<file path="src/rtl/sobel_seq_if.sv">
// Avalon-MM master bus between the Sobel pixel sequencer and memory.
// Request, address and write data are held while m_waitrequest is high.
interface sobel_seq_if;
  logic [31:0] m_address;
  logic        m_read;
  logic        m_write;
  logic [31:0] m_writedata;
  logic [31:0] m_readdata;
  logic        m_waitrequest;
  logic        m_readdatavalid;

  modport master (
    output m_address, m_read, m_write, m_writedata,
    input  m_readdata, m_waitrequest, m_readdatavalid
  );

  modport slave (
    input  m_address, m_read, m_write, m_writedata,
    output m_readdata, m_waitrequest, m_readdatavalid
  );
endinterface

</file>
<file path="src/rtl/sobel_pixel_sequencer.sv">
// Walks startpixel..endpixel: fetch each word, hand it to the Sobel core, write the result at +RESULT_OFFSET.
// Define SOBEL_SEQ_TIMEOUT_EN to add a core_done watchdog of TIMEOUT_CYC cycles.
module sobel_pixel_sequencer #(
  parameter logic [31:0] RESULT_OFFSET = 32'h0010_0000,
  parameter int          TIMEOUT_CYC   = 1024
) (
  input  logic        clk,
  input  logic        n_rst,
  input  logic [31:0] startpixel,
  input  logic [31:0] endpixel,
  input  logic [31:0] control,
  output logic [31:0] status,
  sobel_seq_if.master bus,
  output logic        core_start,
  output logic [31:0] core_pixel,
  input  logic        core_done,
  input  logic [31:0] core_result
);

  typedef enum logic [2:0] {IDLE, CHECK, RD_REQ, RD_WAIT, CORE, WR_REQ, NEXT, DONE} state_t;

  state_t      state_q, state_d;
  logic [31:0] cur_addr_q, cur_addr_d;
  logic [31:0] start_q, start_d;
  logic [31:0] end_q, end_d;
  logic [31:0] pixel_q, pixel_d;
  logic [31:0] wdata_q, wdata_d;
  logic [23:0] count_q, count_d;
  logic        go_dly_q, go_dly_d;
  logic        busy_q, busy_d;
  logic        done_q, done_d;
  logic        range_err_q, range_err_d;
  logic        aborted_q, aborted_d;
  logic        abort_pend_q, abort_pend_d;
  logic        core_start_q, core_start_d;
  logic        go_edge;
  logic        abort;
  logic        timeout_bit;
  logic        unused_ctrl;

  if (TIMEOUT_CYC < 1) begin : g_timeout_chk
    $error("TIMEOUT_CYC must be at least 1");
  end

`ifdef SOBEL_SEQ_TIMEOUT_EN
  localparam int TW = $clog2(TIMEOUT_CYC + 1);
  logic [TW-1:0] tmo_cnt_q, tmo_cnt_d;
  logic          timeout_q, timeout_d;
  assign timeout_bit = timeout_q;
`else
  assign timeout_bit = 1'b0;
`endif

  assign go_edge     = control[0] & ~go_dly_q;
  assign abort       = control[1];
  assign unused_ctrl = ^control[31:2];

  assign status          = {count_q, 3'b000, timeout_bit, aborted_q, range_err_q, done_q, busy_q};
  assign core_start      = core_start_q;
  assign core_pixel      = pixel_q;
  assign bus.m_writedata = wdata_q;

  always_comb begin
    state_d         = state_q;
    cur_addr_d      = cur_addr_q;
    start_d         = start_q;
    end_d           = end_q;
    pixel_d         = pixel_q;
    wdata_d         = wdata_q;
    count_d         = count_q;
    go_dly_d        = control[0];
    busy_d          = busy_q;
    done_d          = done_q;
    range_err_d     = range_err_q;
    aborted_d       = aborted_q;
    abort_pend_d    = abort_pend_q;
    core_start_d    = 1'b0;
    bus.m_read      = 1'b0;
    bus.m_write     = 1'b0;
    bus.m_address   = 32'h0;
`ifdef SOBEL_SEQ_TIMEOUT_EN
    tmo_cnt_d       = tmo_cnt_q;
    timeout_d       = timeout_q;
`endif

    case (state_q)
      IDLE: begin
        if (go_edge) begin
          // Range is latched here so register writes mid-run cannot disturb it.
          state_d     = CHECK;
          done_d      = 1'b0;
          range_err_d = 1'b0;
          aborted_d   = 1'b0;
          count_d     = 24'h0;
          start_d     = startpixel;
          end_d       = endpixel;
`ifdef SOBEL_SEQ_TIMEOUT_EN
          timeout_d   = 1'b0;
`endif
        end
      end
      CHECK: begin
        if (abort) begin
          aborted_d = 1'b1;
          state_d   = IDLE;
        end else if (start_q > end_q) begin
          range_err_d = 1'b1;
          done_d      = 1'b1;
          state_d     = IDLE;
        end else begin
          busy_d     = 1'b1;
          cur_addr_d = start_q;
          state_d    = RD_REQ;
        end
      end
      RD_REQ: begin
        bus.m_read    = 1'b1;
        bus.m_address = cur_addr_q;
        if (!bus.m_waitrequest) state_d = RD_WAIT;
      end
      RD_WAIT: begin
        // An abort seen while the read is outstanding waits for its data, then drops it.
        if (bus.m_readdatavalid) begin
          abort_pend_d = 1'b0;
          if (abort || abort_pend_q) begin
            busy_d    = 1'b0;
            aborted_d = 1'b1;
            done_d    = 1'b0;
            state_d   = IDLE;
          end else begin
            pixel_d      = bus.m_readdata;
            core_start_d = 1'b1;
            state_d      = CORE;
`ifdef SOBEL_SEQ_TIMEOUT_EN
            tmo_cnt_d    = '0;
`endif
          end
        end else if (abort) begin
          abort_pend_d = 1'b1;
        end
      end
      CORE: begin
        if (abort) begin
          busy_d    = 1'b0;
          aborted_d = 1'b1;
          done_d    = 1'b0;
          state_d   = IDLE;
        end else if (core_done) begin
          wdata_d = core_result;
          state_d = WR_REQ;
        end
`ifdef SOBEL_SEQ_TIMEOUT_EN
        else if (tmo_cnt_q == TW'(TIMEOUT_CYC - 1)) begin
          timeout_d = 1'b1;
          busy_d    = 1'b0;
          state_d   = IDLE;
        end else begin
          tmo_cnt_d = tmo_cnt_q + 1'b1;
        end
`endif
      end
      WR_REQ: begin
        bus.m_write   = 1'b1;
        bus.m_address = cur_addr_q + RESULT_OFFSET;
        if (!bus.m_waitrequest) begin
          count_d = (count_q == 24'hFF_FFFF) ? count_q : count_q + 24'd1;
          state_d = NEXT;
        end
      end
      NEXT: begin
        // Compare before increment so an end of 32'hFFFF_FFFF never wraps.
        if (abort) begin
          busy_d    = 1'b0;
          aborted_d = 1'b1;
          done_d    = 1'b0;
          state_d   = IDLE;
        end else if (cur_addr_q == end_q) begin
          state_d = DONE;
        end else begin
          cur_addr_d = cur_addr_q + 32'd1;
          state_d    = RD_REQ;
        end
      end
      DONE: begin
        busy_d  = 1'b0;
        done_d  = 1'b1;
        state_d = IDLE;
      end
      default: state_d = IDLE;
    endcase
  end

  always_ff @(posedge clk or negedge n_rst) begin
    if (!n_rst) begin
      state_q      <= IDLE;
      cur_addr_q   <= 32'h0;
      start_q      <= 32'h0;
      end_q        <= 32'h0;
      pixel_q      <= 32'h0;
      wdata_q      <= 32'h0;
      count_q      <= 24'h0;
      go_dly_q     <= 1'b0;
      busy_q       <= 1'b0;
      done_q       <= 1'b0;
      range_err_q  <= 1'b0;
      aborted_q    <= 1'b0;
      abort_pend_q <= 1'b0;
      core_start_q <= 1'b0;
`ifdef SOBEL_SEQ_TIMEOUT_EN
      tmo_cnt_q    <= '0;
      timeout_q    <= 1'b0;
`endif
    end else begin
      state_q      <= state_d;
      cur_addr_q   <= cur_addr_d;
      start_q      <= start_d;
      end_q        <= end_d;
      pixel_q      <= pixel_d;
      wdata_q      <= wdata_d;
      count_q      <= count_d;
      go_dly_q     <= go_dly_d;
      busy_q       <= busy_d;
      done_q       <= done_d;
      range_err_q  <= range_err_d;
      aborted_q    <= aborted_d;
      abort_pend_q <= abort_pend_d;
      core_start_q <= core_start_d;
`ifdef SOBEL_SEQ_TIMEOUT_EN
      tmo_cnt_q    <= tmo_cnt_d;
      timeout_q    <= timeout_d;
`endif
    end
  end

endmodule

</file>
<file path="src/flat_wrapper.sv">
// flat-port wrapper written by rule: the top's interface ports become plain ports
module sobel_pixel_sequencer_flat 
#(
  parameter logic [31:0] RESULT_OFFSET = 32'h0010_0000,
  parameter int          TIMEOUT_CYC   = 1024
)
  (clk, n_rst, startpixel, endpixel, control, status, core_start, core_pixel, core_done, core_result, bus_m_address, bus_m_read, bus_m_write, bus_m_writedata, bus_m_readdata, bus_m_waitrequest, bus_m_readdatavalid);
  sobel_seq_if bus_i ();
  input  logic clk;
  input  logic n_rst;
  input  logic [31:0] startpixel;
  input  logic [31:0] endpixel;
  input  logic [31:0] control;
  output logic [31:0] status;
  output logic core_start;
  output logic [31:0] core_pixel;
  input  logic core_done;
  input  logic [31:0] core_result;
  output wire logic [$bits(bus_i.m_address)-1:0] bus_m_address;
  output wire logic [$bits(bus_i.m_read)-1:0] bus_m_read;
  output wire logic [$bits(bus_i.m_write)-1:0] bus_m_write;
  output wire logic [$bits(bus_i.m_writedata)-1:0] bus_m_writedata;
  input wire logic [$bits(bus_i.m_readdata)-1:0] bus_m_readdata;
  input wire logic [$bits(bus_i.m_waitrequest)-1:0] bus_m_waitrequest;
  input wire logic [$bits(bus_i.m_readdatavalid)-1:0] bus_m_readdatavalid;
  assign bus_m_address = bus_i.m_address;
  assign bus_m_read = bus_i.m_read;
  assign bus_m_write = bus_i.m_write;
  assign bus_m_writedata = bus_i.m_writedata;
  assign bus_i.m_readdata = bus_m_readdata;
  assign bus_i.m_waitrequest = bus_m_waitrequest;
  assign bus_i.m_readdatavalid = bus_m_readdatavalid;
  sobel_pixel_sequencer #(.RESULT_OFFSET(RESULT_OFFSET), .TIMEOUT_CYC(TIMEOUT_CYC)) u_core (.clk(clk), .n_rst(n_rst), .startpixel(startpixel), .endpixel(endpixel), .control(control), .status(status), .bus(bus_i), .core_start(core_start), .core_pixel(core_pixel), .core_done(core_done), .core_result(core_result));
endmodule
</file>
<file path="config.mk">
export PLATFORM = asap7
export DESIGN_NAME = sobel_pixel_sequencer_flat
export DESIGN_NICKNAME = d
export VERILOG_FILES = /design/src/rtl/sobel_seq_if.sv /design/src/rtl/sobel_pixel_sequencer.sv /design/src/flat_wrapper.sv
export SDC_FILE = /design/constraint.sdc
export NUM_CORES = 1
export LEC_CHECK = 0
export ABC_AREA = 1
export BUFFER_PORTS_ARGS = -buffer_cell BUFx2_ASAP7_75t_R
export CORE_ASPECT_RATIO = 0.6
export CORE_UTILIZATION = 57
export CORNER = TC
export DETAILED_ROUTE_END_ITERATION = 6
export PLACE_DENSITY = 0.83
export REMOVE_ABC_BUFFERS = 1
export SLEW_MARGIN = 15
export SYNTH_ARGS = -nofsm -noshare
export SYNTH_HDL_FRONTEND = slang
export SYNTH_SLANG_ARGS = --single-unit
</file>
<file path="constraint.sdc">
# times in ps, capacitances in fF
create_clock -name clk -period 440 [get_ports clk]
set_clock_uncertainty 5 [all_clocks]
set_input_delay 88 -clock clk [delete_from_list [all_inputs] [get_ports clk]]
set_output_delay 88 -clock clk [all_outputs]
set_load 0.5 [all_outputs]
</file>
; Word level (Yosys, flattened, before mapping)
; Cells that the tools add are included.
[totals]
latchBits = 0
in_bits = 165
ram_bits = 0
romBits = 0
elab_cells = 110
output_inout_bits = 131
mem_count = 0
ff_bits = 194
[op_classes]
n_mux = 43
add_sub_neg = 3
div_mod_pow = 0
n_bitwise = 4
order_cmp = 1
n_shift = 0
eq_ne = 23
mul = 0
n_reduce_logical = 22
[ops]
columns = cell, n
row1 = $mux W32, 4
row2 = $pmux W32 S2, 2
row3 = $mux W24, 3
row4 = $pmux W24 S2, 1
row5 = $add A32 B1 Y32 const B, 1
row6 = $add A32 B21 Y32 const B, 1
row7 = $eq A32 B32 Y1, 1
row8 = $gt A32 B32 Y1, 1
row9 = $mux W3, 10
row10 = $add A24 B1 Y24 const B, 1
row11 = $eq A24 B24 Y1 const B, 1
row12 = $pmux W3 S8, 1
row13 = $mux W1, 17
row14 = $ne A2 B2 Y1 const B, 8
row15 = $reduce_and A5 Y1, 3
row16 = $eq A3 B3 Y1 const B, 4
row17 = $ne A2 B1 Y1 const B, 5
row18 = $reduce_and A4 Y1, 2
row19 = $reduce_bool A2 Y1, 4
row20 = $reduce_and A7 Y1, 1
row21 = $eq A3 B2 Y1 const B, 2
row22 = $reduce_and A3 Y1, 2
row23 = $reduce_and A6 Y1, 1
row24 = $pmux W1 S5, 1
row25 = other kinds (16), 19

; Depth between registers and ports, before layout
; Gate-level depths: netlist of run 1.
[depth]
ltp_word = 4
ltp_mapped = 13
mapped_depth_nobuf = 12

; Worst setup path after synthesis of run 1
; Ideal clock, no wire load.
[synth_path]
path_type = flip-flop to flip-flop
from = register u_core.end_q[31]
to = register u_core.cur_addr_q[30]
arrival_ps = 343.7
setup_ps = 28.3
period_less_slack_ps = 377.0
stages_incl_launch_ff = 12
setup_slack_ps = 63.0
path_buffers = 1
cell_sequence = DFFASRHQNx1 -> XOR2x2 -> NOR2x1 -> NAND3x1 -> NOR2x1 -> AND2x2 -> NAND2x1 -> OAI21x1 -> OAI21x1 -> BUFx2 -> NAND2x1 -> OAI21x1
[synth_between]
elab_chain_len = 3
word_cells_on_any_way = 5
cone_classes = 1 x order compare / 3 x eq/ne / 1 x reduce/logical
[synth_rtl]
columns = item, line_no
row1 = start: declaration, sobel_pixel_sequencer.sv:25  ; logic [31:0] end_q, end_d;
row2 = start signal: assignment, sobel_pixel_sequencer.sv:217  ; end_q <= end_d;
row3 = $gt A32 B32 Y1 or $eq A32 B32 Y1 (tied branches), "sobel_pixel_sequencer.sv:106, sobel_pixel_sequencer.sv:177"
row4 = $ne A2 B2 Y1 (no source line), -
row5 = $reduce_and A5 Y1 (no source line) *, -
row6 = end signal: assignment, sobel_pixel_sequencer.sv:215  ; cur_addr_q <= cur_addr_d;
row7 = end: declaration, sobel_pixel_sequencer.sv:23  ; logic [31:0] cur_addr_q, cur_addr_d;
; Mark *: on every way between the ends. The rest lies on a longest branch, timed or not.
; A chain may end at the register's enable or synchronous reset.

; Worst setup path in the final report of run 1
[layout_path]
from = register u_core.cur_addr_q[24]
to = output port bus_m_address[31]
[layout_between]
elab_chain_len = 2
[layout_rtl]
columns = item, line_no
row1 = $add A32 B21 Y32, sobel_pixel_sequencer.sv:164  ; bus.m_address = cur_addr_q + RESULT_OFFSET;
row2 = $pmux W32 S2, sobel_pixel_sequencer.sv:86  ; case (state_q)
row3 = end: declaration, flat_wrapper.sv:19  ; output wire logic [$bits(bus_i.m_address)-1:0] bus_m_address;
; No other way between the ends.

==> results of run 1 <==
[worst max-delay path, delay by kind of cell, from the launching register on]
kind | cells | cell delay, ps
compound gates | 1 | 34
xor+xnor | 1 | 27
flops | 1 | 66
buf+inv | 2 | 39
simple gates | 4 | 103
[synthesized netlist by cell type (2+ instances only)]
| library cell | n |
|---|---|
| AND2x2_ASAP7_75t_R | 29 |
| AND3x1_ASAP7_75t_R | 93 |
| AND4x1_ASAP7_75t_R | 9 |
| AND5x1_ASAP7_75t_R | 2 |
| AO21x1_ASAP7_75t_R | 176 |
| AO22x1_ASAP7_75t_R | 3 |
| AO32x1_ASAP7_75t_R | 6 |
| AOI21x1_ASAP7_75t_R | 31 |
| AOI22x1_ASAP7_75t_R | 7 |
| BUFx2_ASAP7_75t_R | 69 |
| BUFx3_ASAP7_75t_R | 4 |
| DFFASRHQNx1_ASAP7_75t_R | 194 |
| INVx1_ASAP7_75t_R | 208 |
| INVx2_ASAP7_75t_R | 3 |
| MAJx2_ASAP7_75t_R | 5 |
| NAND2x1_ASAP7_75t_R | 140 |
| NAND2x2_ASAP7_75t_R | 4 |
| NAND3x1_ASAP7_75t_R | 9 |
| NOR2x1_ASAP7_75t_R | 165 |
| NOR2x2_ASAP7_75t_R | 3 |
| NOR3x1_ASAP7_75t_R | 3 |
| OA211x2_ASAP7_75t_R | 2 |
| OA21x2_ASAP7_75t_R | 21 |
| OAI21x1_ASAP7_75t_R | 75 |
| OAI22x1_ASAP7_75t_R | 7 |
| OR2x2_ASAP7_75t_R | 3 |
| OR3x1_ASAP7_75t_R | 15 |
| OR4x1_ASAP7_75t_R | 10 |
| OR5x1_ASAP7_75t_R | 3 |
| XNOR2x2_ASAP7_75t_R | 40 |
| XOR2x2_ASAP7_75t_R | 41 |
[state kept, by name (all words and copies together), names as in the netlist]
name                    flops
u_core.state_q              3
u_core.count_q             24
u_core.range_err_q          1
u_core.busy_q               1
u_core.abort_pend_q         1
u_core.go_dly_q             1
u_core.done_q               1
u_core.start_q             32
u_core.end_q               32
u_core.bus.m_writedata     32
u_core.core_pixel          32
u_core.aborted_q            1
u_core.core_start           1
u_core.cur_addr_q          32
[worst paths after layout]
kind	from	cells past startpoint	to	slack (ps)
max in group asynchronous	n_rst	2	u_core.start_q[12]	287
min in group clk	bus_m_readdata[4]	2	u_core.core_pixel[4]	17
setup reg to reg	u_core.end_q[31]	11	u_core.cur_addr_q[7]	37
hold reg to reg	u_core.done_q	1	u_core.done_q	51
hold / removal	n_rst	1	u_core.count_q[7]	5
setup / recovery	u_core.cur_addr_q[24]	8	bus_m_address[31]	-4
[stage by stage]
step | setup TNS, ps | setup WS [ps] | instances
floorplan | -10834 | -166 | 1509
global placement | 0 | 38.1 | 1898
detailed placement | 0 | 30.1 | 1898
CTS | -16.0 | -12.1 | 1940
global route | -23.2 | -14.4 | 1943
finish | -4.21 | -4.21 | 1943
[layout make-up]
class,count,area [µm²],area share [%]
clock buffer,17,5.31,2.42
clock inverter,15,3.95,1.80
inverter,212,9.45,4.31
multi-input combinational,905,92.1,42.1
sequential,194,73.5,33.6
tap,100,2.92,1.33
tie,198,8.66,3.95
timing repair buffer,302,23.1,10.6
[logic make-up after synthesis]
kind of cell | after synthesis | synth area share [%]
AO/OA/AOI/OAI | 329 | 18.5
flip-flops | 194 | 40.8
XOR/XNOR | 81 | 7.20
adder cells (fa/ha/maj) | 5 | 0.364
other | 2 | 0.0485
buffers and inverters | 287 | 8.31
AND/OR/NAND/NOR | 490 | 24.7
[metal layers]
metal	vias up	GRT usage, %	routed length, µm
M7	-	0	0
M6	0	0	0
M5	2	3.43	214
M4	226	5.63	660
M3	1149	24.0	1890
M2	7429	31.1	1470
M1	5114	-	-
[power by group]
group | internal [mW] | switching, mW | total (mW)
clock | 0.288 | 0.263 | 0.551
combinational | 0.812 | 0.878 | 1.69
sequential | 0.785 | 0.245 | 1.03
[what timing repair did]
action,in CTS,in global routing
hold buffers,1,0
setup endpoints to repair,32,27
endpoints found under the hold margin,1,0
resized for setup,11,5
setup buffers,9,3
pin swaps,4,4
==> metrics.csv, run 1 <==
metric;value;unit
status;complete, but fails checks;
violations_in_the_final_reports;negative setup slack;
post-route-cell-area;219;µm²
yosys_most_used_dff;DFFASRHQNx1_ASAP7_75t_R;
viasPerCell;7.16;
cts.reportedPaths.clkPinSlew;16;ps
delay_contributed_by_the_slowest_stage_of_the_critical_path;66;ps
cp_cell_sequence;INVx2 > NAND2x2 > OR3x1 > NOR2x2 > AND3x4 > XOR2x2 > AO32x1 > BUFx3;
grt_usage;13.0;%
critPathKind;reg2out;
die_area;394;µm²
die_x;25.0;µm
place_area;208;µm²
drt_drc_violations_left;0;
design.core.area;309;µm²
count_of_h_tree_levels_built_during_cts;4;
top_level_port_count;296;
hold_viol;0;
max_slew_margin;51.0;%
fillers;1584;
cts.root.buffer_cell;BUFx8_ASAP7_75t_R;
fraction_of_final_layout_cells_sized_beyond_drive_strength_1;27.2;%
rsz0062_at_grt;yes;
final.min_clock_period;444;ps
cap_viol_max_count;0;
syn_inst;1388;
numPortBuffers;261;
postSynthAreaPerCell;0.130;µm²
design_power_total;3.27;mW
critical_path_peak_fanout;5;
required;347;ps
layout.cells.most_common_list;259 x BUFx2_ASAP7_75t_R, 201 x INVx1_ASAP7_75t_R, 194 x DFFASRHQNx1_ASAP7_75t_R, 194 x TIEHIx1_ASAP7_75t_R, 176 x AO21x1_ASAP7_75t_R;
final_core_utilization;70.9;%
synth_top_area_cell;DFFASRHQNx1_ASAP7_75t_R;
grt_pass1_vias;12600;
num_rows;50;
layout.nets;1995;
slowest_stage_cell_on_the_critical_path;DFFASRHQNx1_ASAP7_75t_R;
mostFrequentLayoutCell;BUFx2_ASAP7_75t_R;
final.hold.worst_slack;5.32;ps
post_detailed_routing_wire_length;4.24;mm
ys_async_sr_fraction;100;%
synth_cell_types;39;
tritoncts;built;
timing.critical_path.arrival;351;ps
detail_route.first_pass.iterations;4;
powerDensity;14900;nW/µm²
vias;13900;
critPathCaptureType;output pin;
ys_seq_elements;194;
drt-wirelength-per-cell;2.18;µm
yosysTopAreaCellShare;40.8;%
clock-sinks;194;
power.ir.vdd_worst;5.00;mV
worst_pin_slew;157;ps
cts_max_path_buffers;2;
pin_count_of_the_biggest_net_entering_global_routing;66;
yosysSeqAreaShare;40.8;%
final-max-slew-violation-count;0;
die_height;15.8;µm
layout-area-overhead-vs-synth;21.5;%
drt_iter0_drc;357;
place.detailed.hpwl;3.19;mm
antennaDiodeCount;0;
netlist_area;180;µm²
netlist_top_cells_area;DFFASRHQNx1_ASAP7_75t_R 41%, AO21x1_ASAP7_75t_R 8.5%, NOR2x1_ASAP7_75t_R 8.0%;
ant_nets;0;
report.final.setup_viol;1;
ys_warn_count;1;
worst_slack;-4.21;ps
cts_inserted_buffers;17;
min_path_type;in2async;
wire_length_of_the_first_global_routing_pass;6.47;mm
grt.overflow.total;0;
fmax;2.25;GHz
power.leakage;155;nW
worst_skew_pair.late_latency;83;ps
critical_path.startpoint_type;register;
starting_density_of_the_core;58.3;%
post-route-period-util;101;%
gp_congestion;0.585;
Note: power is estimated with default switching activity, not from simulation.
==> run 2: changes to the inputs <==
--- a/config.mk
+++ b/config.mk
@@ -5,15 +5,13 @@
 export SDC_FILE = /design/constraint.sdc
 export NUM_CORES = 1
 export LEC_CHECK = 0
-export ABC_AREA = 1
 export BUFFER_PORTS_ARGS = -buffer_cell BUFx2_ASAP7_75t_R
 export CORE_ASPECT_RATIO = 0.6
-export CORE_UTILIZATION = 57
+export CORE_UTILIZATION = 56
 export CORNER = TC
 export DETAILED_ROUTE_END_ITERATION = 6
 export PLACE_DENSITY = 0.83
 export REMOVE_ABC_BUFFERS = 1
-export SLEW_MARGIN = 15
 export SYNTH_ARGS = -nofsm -noshare
 export SYNTH_HDL_FRONTEND = slang
 export SYNTH_SLANG_ARGS = --single-unit
==> metrics.csv, run 2 <==
metric;value;unit;change
grt_usage;13.3;%;+0.31 points
fraction_of_final_layout_cells_sized_beyond_drive_strength_1;35.0;%;+7.8 points
die_area;377;µm²;-4.4%
report.final.setup_viol;5;;+4
ant_nets;0;;unchanged
netlist_area;169;µm²;-6.6%
yosysSeqAreaShare;43.6;%;+2.9 points
max_slew_margin;22.1;%;-29 points
place.detailed.hpwl;3.16;mm;-1.0%
layout.nets;1904;;-4.6%
critPathCaptureType;output pin;;
grt.overflow.total;0;;unchanged
layout-area-overhead-vs-synth;25.6;%;
layout.cells.most_common_list;260 x BUFx2_ASAP7_75t_R, 194 x DFFASRHQNx1_ASAP7_75t_R, 194 x TIEHIx1_ASAP7_75t_R;;
hold_viol;0;;unchanged
final.hold.worst_slack;10.4;ps;+5.12 ps
min_path_type;in2reg;;
final-max-slew-violation-count;0;;unchanged
fmax;2.06;GHz;-8.5%
ys_async_sr_fraction;100;%;unchanged
p_comb_share;54.3;%;+2.6 points
gp_congestion;0.595;;+1.6%
design.core.area;296;µm²;-4.3%
final.min_clock_period;485;ps;+41.1 ps
wire_length_of_the_first_global_routing_pass;6.35;mm;-1.9%
fillers;1505;;-5.0%
design_power_total;3.53;mW;+8.0%
critical_path.startpoint_type;register;;
detail_route.first_pass.iterations;4;;unchanged
rsz0062_at_grt;yes;;
required;347;ps;about the same
synth_cell_types;40;;+2.6%
ys_seq_elements;194;;unchanged
drt_iter0_drc;442;;+24%
viasPerCell;7.43;;+3.7%
synth-compound-area-share;25.1;%;+6.6 points
antennaDiodeCount;0;;unchanged
critPathKind;reg2out;;
post-route-period-util;110;%;+9.3 points
power.switching_fraction;38.1;%;-4.2 points
slowest_stage_cell_on_the_critical_path;DFFASRHQNx1_ASAP7_75t_R;;
status;complete, but fails checks;;
powerDensity;16700;nW/µm²;+12%
drt-wirelength-per-cell;2.27;µm;+3.9%
worst_pin_slew;249;ps;+92.4 ps
largest_family_of_logic_cells_by_synthesized_area;compound AO/OA/AOI/OAI gates;;
delay_contributed_by_the_slowest_stage_of_the_critical_path;64;ps;-2 ps
top_level_port_count;296;;unchanged
post-route-cell-area;212;µm²;-3.4%
mostFrequentLayoutCell;BUFx2_ASAP7_75t_R;;
cp_cell_sequence;BUFx6f > OR4x1 > OR4x1 > OR3x2 > OR3x1 > AO21x1 > OA21x2 > BUFx3;;
starting_density_of_the_core;57.0;%;-1.4 points
place_area;201;µm²;-3.2%
synthMostInstantiatedCell;DFFASRHQNx1_ASAP7_75t_R;;
grt_pass1_vias;12200;;-3.4%
clock_power_share;14.5;%;-2.3 points
cts_max_path_buffers;2;;unchanged
p_sw;1.35;mW;-2.8%
drt_drc_violations_left;0;;unchanged
power.leakage;155;nW;about the same
synth_top_area_cell;DFFASRHQNx1_ASAP7_75t_R;;
numPortBuffers;261;;unchanged
cellInternalPower;2.19;mW;+16%
synth_fa_ha_area_share;0.311;%;-0.052 points
netlist_top_cells_area;DFFASRHQNx1_ASAP7_75t_R 44%, AO21x1_ASAP7_75t_R 8.9%, NOR2x1_ASAP7_75t_R 8.5%;;
worst_skew_pair.late_latency;81;ps;-2 ps
critical_path_peak_fanout;4;;-1
worst_slack;-45.3;ps;-41.1 ps
violations_in_the_final_reports;negative setup slack;;
yosys_most_used_dff;DFFASRHQNx1_ASAP7_75t_R;;
cts.root.buffer_cell;BUFx8_ASAP7_75t_R;;
die_x;24.4;µm;-2.3%
post_detailed_routing_wire_length;4.20;mm;-1.0%
critPathTopFamily;simple AND/OR/NAND/NOR gates;;
sequentialPowerShare;31.1;%;-0.4 points
die_height;15.4;µm;-2.2%
cap_viol_max_count;0;;unchanged
timing.critical_path.arrival;392;ps;+41 ps
syn_inst;1231;;-11%
count_of_h_tree_levels_built_during_cts;4;;unchanged
power.ir.vdd_worst;6.06;mV;+21%
clock-sinks;194;;unchanged
cts.reportedPaths.clkPinSlew;14;ps;-2 ps
netlist_top_cells_count;194 x DFFASRHQNx1_ASAP7_75t_R, 171 x AO21x1_ASAP7_75t_R, 171 x INVx1_ASAP7_75t_R, 163 x NOR2x1_ASAP7_75t_R, 78 x BUFx2_ASAP7_75t_R;;
pin_count_of_the_biggest_net_entering_global_routing;80;;+21%
worstPathBufferInverterCount;2;;unchanged
synth-xor-area-share;4.66;%;-2.5 points
cts_inserted_buffers;17;;unchanged
num_rows;49;;-2.0%
yosysTopAreaCellShare;43.6;%;+2.9 points
ys_warn_count;1;;unchanged
post_synth_and_or_nand_nor_area_fraction;17.7;%;-7.1 points
vias;13700;;-1.3%
tritoncts;built;;
postSynthAreaPerCell;0.137;µm²;+5.4%
worst_path_most_repeated_cell;OR4x1_ASAP7_75t_R;;
[run 2: cell families after synthesis]
group | after synthesis
AO/OA/AOI/OAI | 391
flip-flops | 194
adder cells (fa/ha/maj) | 4
XOR/XNOR | 49
other | 2
buffers and inverters | 261
AND/OR/NAND/NOR | 330
[run 2: final cells by class]
| class | instances | area (µm²) | share of cell area [%] |
|---|---|---|---|
| tie cells | 198 | 8.66 | 4.09 |
| repair buffers | 380 | 30.9 | 14.6 |
| clock buffers | 23 | 5.95 | 2.81 |
| flip-flops and latches | 194 | 73.5 | 34.7 |
| clock inverters | 9 | 1.12 | 0.530 |
| inverters | 171 | 7.52 | 3.55 |
| well taps | 98 | 2.86 | 1.35 |
| multi-input cells | 777 | 81.1 | 38.3 |
[run 2: stage by stage]
stage | utilization, % | std cells | worst slack, ps | setup TNS [ps]
finish | 71.6 | 1850 | -45.3 | -129
global route | 71.6 | 1850 | -60.0 | -198
CTS | 71.3 | 1844 | -47.8 | -153
detailed placement | 68.1 | 1794 | 0.266 | 0
global placement | 68.1 | 1794 | 3.88 | 0
floorplan | - | 1337 | -254 | -26549
[run 2: power groups by stage]
stage          Clock, mW  Sequential, mW  Combinational, mW
6_report           0.514            1.10               1.92
5_1_grt            0.533            1.12               1.99
4_1_cts            0.516            1.10               1.89
3_5_place_dp           0            1.10               1.84
3_3_place_gp           0            1.10               1.82
2_1_floorplan          0            1.14               1.26
[run 2: timing repair]
action	CTS	global route
pin swaps	11	8
resized for setup	18	5
hold buffers	0	0
setup endpoints to repair	36	33
gates cloned	4	2
hold endpoints to repair	0	0
setup buffers	14	5
[run 2: path summary, 6_finish.rpt]
kind,slack (ps),start,end,depth (start not counted)
hold reg to reg,56,u_core.count_q[2],u_core.count_q[2],1
max in group asynchronous,253,n_rst,u_core.bus.m_writedata[30],2
hold / removal,10,control[0],u_core.go_dly_q,1
min in group asynchronous,12,n_rst,u_core.end_q[10],1
setup / recovery,-45,u_core.cur_addr_q[20],bus_m_address[31],8
setup reg to reg,5,u_core.cur_addr_q[20],u_core.cur_addr_q[27],11
[run 2: layer usage]
layer	track usage [%]	wire length, µm	vias to the layer above	part of all wire (%)
M6	0.101	3	2	0.071
M4	5.72	717	232	17
M1	-	-	4945	-
M3	23.5	1850	1271	44
M7	0	0	-	0
M5	3.97	195	2	4.6
M2	32.9	1430	7287	34
==> run 3: changes to the inputs <==
--- a/config.mk
+++ b/config.mk
@@ -7,11 +7,12 @@
 export LEC_CHECK = 0
 export BUFFER_PORTS_ARGS = -buffer_cell BUFx2_ASAP7_75t_R
 export CORE_ASPECT_RATIO = 0.6
-export CORE_UTILIZATION = 56
+export CORE_UTILIZATION = 47
 export CORNER = TC
 export DETAILED_ROUTE_END_ITERATION = 6
-export PLACE_DENSITY = 0.83
+export PLACE_DENSITY = 0.72
 export REMOVE_ABC_BUFFERS = 1
 export SYNTH_ARGS = -nofsm -noshare
 export SYNTH_HDL_FRONTEND = slang
 export SYNTH_SLANG_ARGS = --single-unit
+export TNS_END_PERCENT = 1
==> metrics.csv, run 3 (same netlist as run 2, synthesis figures left out) <==
metric;value;unit;change
timing.critical_path.arrival;385;ps;-7 ps
design_power_total;3.52;mW;-0.46%
layout-area-overhead-vs-synth;25.5;%;about the same
cts_inserted_buffers;17;;unchanged
detail_route.first_pass.iterations;4;;unchanged
rsz0062_at_grt;yes;;
antennaDiodeCount;0;;unchanged
layout.cells.most_common_list;258 x BUFx2_ASAP7_75t_R, 194 x DFFASRHQNx1_ASAP7_75t_R, 194 x TIEHIx1_ASAP7_75t_R;;
final.min_clock_period;478;ps;-7.19 ps
cap_viol_max_count;0;;unchanged
min_delay_path_depth;1;;unchanged
m3_length;1.73;mm;-6.7%
wire_length_of_the_first_global_routing_pass;6.38;mm;+0.54%
critPathKind;reg2out;;
num_rows;54;;+10%
cts_max_path_buffers;2;;unchanged
mostFrequentLayoutCell;BUFx2_ASAP7_75t_R;;
critPathCaptureType;output pin;;
m2_length;1.58;mm;+11%
regArea;73.5;µm²;unchanged
post-route-period-util;109;%;-1.6 points
place.detailed.instances;1799;;+0.28%
post-route-cell-area;212;µm²;about the same
drt-wirelength-per-cell;2.29;µm;+1.2%
wl_m4;672;µm;-6.3%
status;complete, but fails checks;;
tritoncts;built;;
critical_path.startpoint_type;register;;
max_slew_margin;41.6;%;+20 points
cts.root.buffer_cell;BUFx8_ASAP7_75t_R;;
hold_viol;0;;unchanged
critical_path_peak_fanout;4;;unchanged
power.ir.vdd_worst;5.74;mV;-5.2%
die_area;441;µm²;+17%
violations_in_the_final_reports;negative setup slack;;
worst_pin_slew;187;ps;-62.5 ps
drt_iter0_drc;453;;+2.5%
gp_congestion;0.568;;-4.5%
powerDensity;16600;nW/µm²;-0.41%
place.detailed.hpwl;3.21;mm;+1.7%
delay_contributed_by_the_slowest_stage_of_the_critical_path;63;ps;about the same
design.core.area;356;µm²;+20%
area_of_the_multi_input_gates;80.7;µm²;-0.47%
fmax;2.09;GHz;+1.5%
grt_usage;11.5;%;-1.8 points
fillers;1818;;+21%
final.hold.worst_slack;6.27;ps;-4.16 ps
starting_density_of_the_core;47.3;%;-9.6 points
pin_count_of_the_biggest_net_entering_global_routing;67;;-16%
timing.reg2reg.worst_path_depth;12;;+1
report.final.setup_viol;9;;+4
numPortBuffers;261;;unchanged
grt.overflow.total;0;;unchanged
slowest_stage_cell_on_the_critical_path;DFFASRHQNx1_ASAP7_75t_R;;
power.leakage;151;nW;-2.7%
min_path_type;in2reg;;
drt_drc_violations_left;0;;unchanged
cp_cell_sequence;OR4x1 > OR4x1 > OR3x2 > OR3x1 > AO21x1 > OA21x2 > BUFx3;;
die_height;16.7;µm;+8.0%
worst_skew_pair.late_latency;83;ps;+2 ps
fraction_of_final_layout_cells_sized_beyond_drive_strength_1;34.2;%;-0.79 points
place_area;201;µm²;about the same
count_of_h_tree_levels_built_during_cts;4;;unchanged
worst_slack;-38.1;ps;+7.19 ps
worst_path_most_repeated_cell;OR4x1_ASAP7_75t_R;;
ant_nets;0;;unchanged
final-max-slew-violation-count;0;;unchanged
grt_pass1_vias;11800;;-3.1%
clock-sinks;194;;unchanged
top_level_port_count;296;;unchanged
die_x;26.4;µm;+8.4%
vias;13400;;-2.7%
layout.nets;1883;;-1.1%
cts.reportedPaths.clkPinSlew;16;ps;+2 ps
finalNonFillerCells;1839;;-0.59%
post_detailed_routing_wire_length;4.22;mm;+0.57%
viasPerCell;7.27;;-2.1%
required;347;ps;about the same
==> run 3: path summary, 6_finish.rpt <==
check                                         to                  start  slack (ps)
setup / recovery               bus_m_address[31]  u_core.cur_addr_q[20]         -38
hold / removal                   u_core.go_dly_q             control[0]           6
setup reg to reg           u_core.cur_addr_q[13]  u_core.cur_addr_q[20]         -15
hold reg to reg               u_core.range_err_q     u_core.range_err_q          53
max in group asynchronous     u_core.start_q[22]                  n_rst         284
min in group asynchronous     u_core.count_q[10]                  n_rst          16
==> run 3: worst max-delay path: cells and delay by family (launching register included) <==
kind	cells	cell delay [ps]
AND/OR/NAND/NOR	4	173
buffers and inverters	1	18
AO/OA/AOI/OAI	2	48
flip-flops	1	63
==> run 3: area by class of cell <==
cell class	count	area share (%)
clock buffer	17	2.51
clock inverter	15	1.79
inverter	171	3.55
multi-input combinational	774	38.2
sequential	194	34.8
tap	108	1.49
tie	198	4.09
timing repair buffer	362	13.6
==> run 3: repair_timing <==
| item | 4_1_cts | 5_1_grt |
|---|---|---|
| setup buffers | 5 | 2 |
| resized for setup | 9 | 2 |
| hold buffers | 0 | 1 |
| endpoints found under the setup margin | 35 | 15 |
| pin swaps | 12 | 9 |
| hold endpoints to repair | 0 | 2 |
==> run 3: stage by stage <==
stage / utilization, % / setup slack (ps) / TNS [ps]
2_1_floorplan: - / -254 / -26549
3_3_place_gp: 56.6 / 0.00358 / 0
3_5_place_dp: 56.6 / -3.00 / -12.4
4_1_cts: 59.3 / -36.5 / -105
5_1_grt: 59.4 / -47.7 / -251
6_report: 59.4 / -38.1 / -166
==> run 3: power by group <==
part | internal (mW) | switching, mW
clock network | 0.287 | 0.264
logic | 1.01 | 0.866
registers | 0.851 | 0.241
==> run 3: routing by layer <==
layer	global-route usage (%)	vias up	part of all wire, %
M6	0	0	0
M7	0	-	0
M4	6.52	235	16
M1	-	4900	-
M2	27.9	7191	37
M5	4.23	2	5.7
M3	18.7	1043	41
